--- src/rtl/counter8b_sweep_ctrl.sv ---
// Sequencer for the 8-bit up/down counter: sweeps it between programmed limits a
// programmed number of times with a dwell at each end, closing the loop on the readback.
module counter8b_sweep_ctrl #(
    parameter int WIDTH = 8,
    parameter int SWP_W = 4,
    parameter int DWL_W = 4
) (
    input  logic             clk,
    input  logic             reset,
    input  logic             start,
    input  logic             abort,
    input  logic [WIDTH-1:0] lo_lim,
    input  logic [WIDTH-1:0] hi_lim,
    input  logic [SWP_W-1:0] sweeps,
    input  logic [DWL_W-1:0] dwell,
    input  logic [WIDTH-1:0] cnt_value,
    output logic             cnt_clr,
    output logic             cnt_en,
    output logic             cnt_dir,
    output logic             busy,
    output logic             done,
    output logic             err,
    output logic [SWP_W-1:0] sweep_idx
);

    typedef enum logic [2:0] {
        S_IDLE   = 3'd0,
        S_CLEAR  = 3'd1,
        S_SEEK   = 3'd2,
        S_UP     = 3'd3,
        S_DWL_HI = 3'd4,
        S_DOWN   = 3'd5,
        S_DWL_LO = 3'd6,
        S_DONE   = 3'd7
    } state_t;

    state_t             state_r, next_s;
    logic [WIDTH-1:0]   lo_r, hi_r;
    logic [SWP_W-1:0]   sweeps_r, sweep_idx_r, idx_next_s;
    logic [DWL_W-1:0]   dwell_r, dwell_cnt_r;
    logic               busy_r, done_r, err_r;
    logic               load_s, bad_cfg_s, rb_fault_s, rb_err_s, idx_inc_s, dwell_end_s;

    assign idx_next_s  = sweep_idx_r + {{(SWP_W-1){1'b0}}, 1'b1};
    assign dwell_end_s = (dwell_cnt_r == dwell_r);
    assign rb_fault_s  = (cnt_value > hi_r) || (cnt_value < lo_r);

    // Next-state decode and combinational counter controls
    always_comb begin
        next_s    = state_r;
        cnt_clr   = 1'b0;
        cnt_en    = 1'b0;
        cnt_dir   = 1'b1;
        load_s    = 1'b0;
        bad_cfg_s = 1'b0;
        rb_err_s  = 1'b0;
        idx_inc_s = 1'b0;
        case (state_r)
            S_IDLE: begin
                if (start && (lo_lim < hi_lim) && (sweeps != {SWP_W{1'b0}})) begin
                    load_s = 1'b1;
                    next_s = S_CLEAR;
                end else begin
                    bad_cfg_s = start;
                end
            end
            S_CLEAR: begin
                cnt_clr = 1'b1;
                next_s  = S_SEEK;
            end
            S_SEEK: begin
                if (cnt_value == lo_r) begin
                    next_s = S_UP;
                end else begin
                    cnt_en = 1'b1;
                end
            end
            S_UP: begin
                if (rb_fault_s) begin
                    rb_err_s = 1'b1;
                    next_s   = S_IDLE;
                end else if (cnt_value == hi_r) begin
                    next_s = S_DWL_HI;
                end else begin
                    cnt_en = 1'b1;
                end
            end
            S_DWL_HI: begin
                if (dwell_end_s) begin
                    next_s = S_DOWN;
                end else begin
                    next_s = S_DWL_HI;
                end
            end
            S_DOWN: begin
                cnt_dir = 1'b0;
                if (rb_fault_s) begin
                    rb_err_s = 1'b1;
                    next_s   = S_IDLE;
                end else if (cnt_value == lo_r) begin
                    next_s = S_DWL_LO;
                end else begin
                    cnt_en = 1'b1;
                end
            end
            S_DWL_LO: begin
                cnt_dir = 1'b0;
                if (dwell_end_s) begin
                    idx_inc_s = 1'b1;
                    next_s    = (idx_next_s == sweeps_r) ? S_DONE : S_UP;
                end else begin
                    next_s = S_DWL_LO;
                end
            end
            S_DONE: begin
                next_s = S_IDLE;
            end
            default: begin
                next_s = S_IDLE;
            end
        endcase
        // Abort overrides everything: counter frozen, silent return to idle
        if (abort && (state_r != S_IDLE)) begin
            next_s    = S_IDLE;
            cnt_en    = 1'b0;
            cnt_clr   = 1'b0;
            rb_err_s  = 1'b0;
            idx_inc_s = 1'b0;
        end else begin
            next_s = next_s;
        end
    end

    // State, latched configuration, dwell timer and registered status
    always_ff @(posedge clk or negedge reset) begin
        if (!reset) begin
            state_r     <= S_IDLE;
            lo_r        <= {WIDTH{1'b0}};
            hi_r        <= {WIDTH{1'b0}};
            sweeps_r    <= {SWP_W{1'b0}};
            dwell_r     <= {DWL_W{1'b0}};
            dwell_cnt_r <= {DWL_W{1'b0}};
            sweep_idx_r <= {SWP_W{1'b0}};
            busy_r      <= 1'b0;
            done_r      <= 1'b0;
            err_r       <= 1'b0;
        end else begin
            state_r <= next_s;
            if (load_s) begin
                lo_r        <= lo_lim;
                hi_r        <= hi_lim;
                sweeps_r    <= sweeps;
                dwell_r     <= dwell;
                sweep_idx_r <= {SWP_W{1'b0}};
            end else if (idx_inc_s) begin
                sweep_idx_r <= idx_next_s;
            end
            // Timer restarts whenever a dwell state is entered
            if (((state_r == S_DWL_HI) || (state_r == S_DWL_LO)) && (next_s == state_r)) begin
                dwell_cnt_r <= dwell_cnt_r + {{(DWL_W-1){1'b0}}, 1'b1};
            end else begin
                dwell_cnt_r <= {DWL_W{1'b0}};
            end
            busy_r <= (next_s != S_IDLE);
            done_r <= (next_s == S_DONE);
            err_r  <= bad_cfg_s | rb_err_s;
        end
    end

    assign busy      = busy_r;
    assign done      = done_r;
    assign err       = err_r;
    assign sweep_idx = sweep_idx_r;

endmodule

--- config.mk ---
export PLATFORM = ihp-sg13g2
export DESIGN_NAME = counter8b_sweep_ctrl
export DESIGN_NICKNAME = d
export VERILOG_FILES = /design/src/rtl/counter8b_sweep_ctrl.sv
export SDC_FILE = /design/constraint.sdc
export NUM_CORES = 1
export LEC_CHECK = 0
export BUFFER_PORTS_ARGS = -buffer_cell sg13g2_buf_2
export CAP_MARGIN = 40
export CORE_UTILIZATION = 51
export CTS_CLUSTER_SIZE = 5
export DETAILED_ROUTE_END_ITERATION = 8
export PLACE_DENSITY = 0.78
export SETUP_SLACK_MARGIN = 0.02
export SYNTH_ARGS = -nofsm -noshare
export SYNTH_HDL_FRONTEND = slang
export SYNTH_SLANG_ARGS = --single-unit
--- constraint.sdc ---
create_clock -name clk -period 1.2 [get_ports clk]
set_input_delay 0.18 -clock clk [delete_from_list [all_inputs] [get_ports clk]]
set_output_delay 0.18 -clock clk [all_outputs]
set_load 0.05 [all_outputs]
==> flow_summary.toml, run 1 <==
[global_routing]
overflow = 0
grt_pass1_vias = 2269
grt_pass1_wl_um = 13200
antenna_found_initial = 0
grt_usage_pct = 7.48
grt_max_degree = 9

[clock_tree]
cts_buffer_depth = 2
insertion_delay_ps = 230
cts_tree = "built"
ctsRootBufferMaster = "buf_4"
ctsHoldBuffers = 0
numCtsBuffers = 9
cts.htree.levels = 3
path_clk_slew_ps = 40
clock-sinks = 38

[route]
routed_wirelength_um = 8060
first_iter_violations = 136
drc = 0
num_vias = 2162
drtPass1Iterations = 4
via_per_inst = 5.42
post_drt_wl_per_cell_um = 20.2
drtAntennaViolNets = 0

[layout]
antennaDiodeCount = 0
nFillCells = 370
final_cell_mix = "buf_1 (89), buf_2 (51), dfrbpq_1 (30)"
final_cells = 399
nets = 430
drive_gt1_share_pct = 23.3
syn2layout_area_growth_pct = 33.7
layout_commonest_cell = "buf_1"

[critical_path]
reg2reg_slack_ps = -240
end_kind = "output port"
required_ps = 1020
r2r_cells = 9
critPathKind = "flip-flop to output port"
crit_arrival_ps = 1350
r2r-start = "hi_r[7]"
reg2reg_to = "done"
path_max_fanout = 2
crit_path_start_kind = "flip-flop"

[sta]
fmax_mhz = 654
drv_fanout = 0
finClkSkew_ps = 10.0
finalHoldViolCount = 0
fin_tns_setup_ps = -1270
post-route-min-period_ps = 1530
slew_violations = 0
setup_violations = 7
setup_ws_ps = -329
worst_pin_slew_ps = 281
rsz0062_at_grt = "true"
finalCritPeriodShare_pct = 127
max-slew-margin-rel_pct = 88.8

[synth]
ys_seq_elements = 38
netlist_top_cells_area = "dfrbpq_1 (45%), mux2_1 (9.7%), xor2_1 (5.3%), nor2b_1 (4.6%), nand2b_1 (4.4%)"
synth_xor_area_share_pct = 7.75
synth_comb_area_leader = "simple AND/OR/NAND/NOR gates"
syn_area_um2 = 4120
synthCells = 246
synth_mux_area_share_pct = 9.68
synth_compound_area_share_pct = 9.86
synth-main-ff-cell = "dfrbpq_1"
yosysWarnings = 1
synth_nets = 282
ys_seq_area_share_pct = 45.2
synthSimpleGateAreaFrac_pct = 23.8
ys_types = 28
syn_avg_cell_area_um2 = 16.8
yosys.area.top_type_share_pct = 45.2
yosys.area.top_type = "dfrbpq_1"

[floorplan]
io_pins = 46
start_util_pct = 53.1
die_w_um = 125
nWellTaps = 0
die_y_um = 125
std_cell_rows = 23
coreArea_um2 = 7760
dieArea_um2 = 15600

[power]
p_seq_share_pct = 53.2
ir_drop_mv = 16.5
powerDensity_nw_per_um2 = 859
sw_frac_of_total_pct = 25.2
total_power_mw = 4.74
combinationalPowerShare_pct = 33.6
p_leak_nw = 177
p_clk_share_pct = 13.2
switchingPower_mw = 1.19
intPower_mw = 3.54

[placement]
place_inst = 374
io_buffer_count = 45
gp_congestion = 0.505
dp_hpwl_um = 6500

[min_path]
hold_path_startpoint = "dwell[3]"
hold_class = "input pin to flip-flop"
hold-path-endpoint = "dwell_r[3]"
whs_path_depth = 2

[job]
maxCapViolCount = 0

[outcome]
status = "complete, but fails checks"
violations = "setup timing"
==> how the worst max path moves through the flow <==
stage / start / to / slack, ps / depth (start not counted)
final: hi_r[7] / cnt_en / -330 / 7
after global routing: hi_r[7] / cnt_en / -460 / 7
after CTS: hi_r[7] / cnt_en / -320 / 7
after detailed placement: hi_lim[0] / hi_r[5] / -230 / 8
after global placement: cnt_value[0] / cnt_en / -230 / 8
after floorplan: hi_r[7] / cnt_en / -110 / 6
==> cell type report <==
type | instances | area, um^2 | area share, %
clock inverter | 2 | 10.9 | 0.198
clock buffer | 14 | 167 | 3.03
timing repair buffer | 142 | 1190 | 21.6
sequential | 38 | 1880 | 34.0
inverter | 15 | 83.5 | 1.51
multi-input combinational | 188 | 2180 | 39.6
==> power groups by stage <==
stage          Clock, mW  Combinational [mW]  Sequential, mW
2_1_floorplan          0               0.949            2.52
3_3_place_gp           0                1.45            2.51
3_5_place_dp           0                1.48            2.53
4_1_cts            0.642                1.55            2.51
5_1_grt            0.696                1.76            2.56
6_report           0.626                1.59            2.52
==> metal layers <==
layer,up-vias,wire length [um],track usage [%]
Metal2,909,4260,19.7
Metal5,-,0,0
Metal1,1182,-,-
Metal3,71,3340,11.3
Metal4,0,468,0
==> state kept, by name (all words and copies together) (netlist names) <==
name	count
sweep_idx	4
hi_r	8
dwell_cnt_r	4
state_r	3
lo_r	8
sweeps_r	4
dwell_r	4
err	1
done	1
busy	1
==> cell usage after synthesis (6+ instances only) <==
master / n
a21oi_1: 9
a221oi_1: 8
and2_1: 6
dfrbpq_1: 38
inv_1: 15
mux2_1: 22
nand2_1: 16
nand2b_1: 20
nor2_1: 13
nor2b_1: 21
o21ai_1: 18
xnor2_1: 7
xor2_1: 15
==> through the flow <==
step | util [%] | setup WS, ps | hold slack (ps) | area (um^2)
floorplan | - | -111 | 270 | 4130
detailed placement | 66.4 | -230 | 318 | 5150
global route | 71.0 | -463 | 122 | 5510
global placement | 66.4 | -234 | 318 | 5150
CTS | 69.8 | -317 | 131 | 5420
finish | 71.0 | -329 | 143 | 5510
==> what timing repair did <==
item / 4_1_cts / 5_1_grt
pin swaps: 13 / 13
resized for setup: 9 / 18
endpoints found under the setup margin: 24 / 36
setup buffers: 10 / 9
hold endpoints to repair: 0 / 0
==> worst max-delay path, stage by stage (launching register included) <==
cell and delay [ps]:
dfrbpq_2 190, xor2_1 120, nor4_2 170, nand3b_1 140, a221oi_1 200, nand2_1 110, a21oi_2 100, buf_8 100
==> cell families (layout without fill, tap and decap cells) <==
group,count (synthesis),count (layout)
compound gates,39,39
xor+xnor,22,22
buf+inv,20,173
flops,38,38
mux,22,22
simple gates,105,105
Power figures use the tool's default switching activity.
==> inputs of run 2 (changes only) <==
CORE_ASPECT_RATIO = 0.5   (was not set)
==> flow_summary.toml, run 2 (synthesis gave the netlist of run 1 again) <==
[critical_path]
end_kind = "output port"
reg2reg_slack_ps = -240
crit_path_start_kind = "flip-flop"
critPathKind = "flip-flop to output port"
reg2reg_to = "done"
path_max_fanout = 2
r2r_cells = 10
r2r-start = "lo_r[7]"
crit_arrival_ps = 1370
required_ps = 1020

[placement]
gp_congestion = 0.501
io_buffer_count = 45
dpl_worst_slack_ps = -279
dp_hpwl_um = 7060
place_inst = 381

[layout]
nFillCells = 340
post-route-util_pct = 73.6
final_cells = 411
reg.largest.list = "hi_r x8, lo_r x8"
layout_commonest_cell = "buf_1"
drive_gt1_share_pct = 23.6
syn2layout_area_growth_pct = 36.9
antennaDiodeCount = 0
final_cell_mix = "buf_1 (100), buf_2 (52), dfrbpq_1 (30)"
nets = 443

[global_routing]
grt_max_degree = 9
grt_pass1_wl_um = 14200
overflow = 0
antenna_found_initial = 0
grt_pass1_vias = 2322
grt_usage_pct = 7.76

[route]
post_drt_wl_per_cell_um = 21.9
drtPass1Iterations = 4
drc = 0
routed_wirelength_um = 9010
drtAntennaViolNets = 0
num_vias = 2292
via_per_inst = 5.58
first_iter_violations = 162

[clock_tree]
clock-sinks = 38
cts_buffer_depth = 2
path_clk_slew_ps = 40
ctsRootBufferMaster = "buf_4"
cts_tree = "built"
cts.htree.levels = 3
insertion_delay_ps = 220
numCtsBuffers = 9
ctsHoldBuffers = 0

[outcome]
status = "complete, but fails checks"
violations = "setup timing"

[sta]
fmax_mhz = 645
setup_ws_ps = -350
slew_violations = 0
worst_pin_slew_ps = 265
setup_violations = 7
post-route-min-period_ps = 1550
finalCritPeriodShare_pct = 129
drv_fanout = 0
max-slew-margin-rel_pct = 89.4
finClkSkew_ps = 7.81
hold_slack_ps = 146
finalHoldViolCount = 0
rsz0062_at_grt = "true"

[power]
powerDensity_nw_per_um2 = 860
p_leak_nw = 166
total_power_mw = 4.85
ir_drop_mv = 32.5

[job]
maxCapViolCount = 0

[floorplan]
die_y_um = 98.6
start_util_pct = 53.8
io_pins = 46
nWellTaps = 0
dieArea_um2 = 16000
std_cell_rows = 16
die_w_um = 162
coreArea_um2 = 7660

[min_path]
whs_path_depth = 2
hold_path_startpoint = "dwell[3]"
hold_class = "input pin to flip-flop"
hold-path-endpoint = "dwell_r[3]"
run 2: through the flow:
step           TNS (ps)  area [um^2]
2_1_floorplan      -330         4130
3_3_place_gp      -4650         5240
3_5_place_dp      -5540         5240
4_1_cts            -991         5490
5_1_grt           -2210         5640
6_report          -1320         5640
run 2: cell type report:
cell class | count | area (um^2) | share of cell area (%)
clock buffer | 13 | 160 | 2.83
clock inverter | 2 | 10.9 | 0.193
inverter | 15 | 83.5 | 1.48
multi-input combinational | 188 | 2190 | 38.9
sequential | 38 | 1880 | 33.2
timing repair buffer | 155 | 1320 | 23.4
run 2: critical path, stage by stage, from the launching register on:
cell and delay (ps):
dfrbpq_1 180, xor2_1 130, nor3_2 120, nor2b_1 140
a21oi_1 50, a221oi_1 210, nand2_1 110, a21oi_2 100
buf_8 100
run 2: routing by layer:
metal   routed length, um  vias up  GRT usage [%]
Metal5                  0        -              0
Metal4                271        0              0
Metal3               3390       63           11.0
Metal2               5340     1023           21.5
Metal1                  -     1206              -
run 2: what timing repair did:
item,CTS,global route
endpoints found under the setup margin,7,30
resized for setup,9,23
setup buffers,9,27
pin swaps,18,19
run 2: worst max path at each step:
stage,start,end,slack (ps),cells after the start
after global routing,hi_r[6],cnt_en,-470,9
after floorplan,hi_r[7],cnt_en,-110,6
after global placement,cnt_value[7],done,-200,9
final,lo_r[7],cnt_en,-350,8
after detailed placement,cnt_value[7],busy,-280,9
after CTS,hi_r[6],cnt_en,-300,7
run 2: power by group:
part	switching (mW)	internal [mW]	total, mW
Clock	0.291	0.317	0.608
Sequential	0.200	2.33	2.53
Combinational	0.761	0.953	1.71
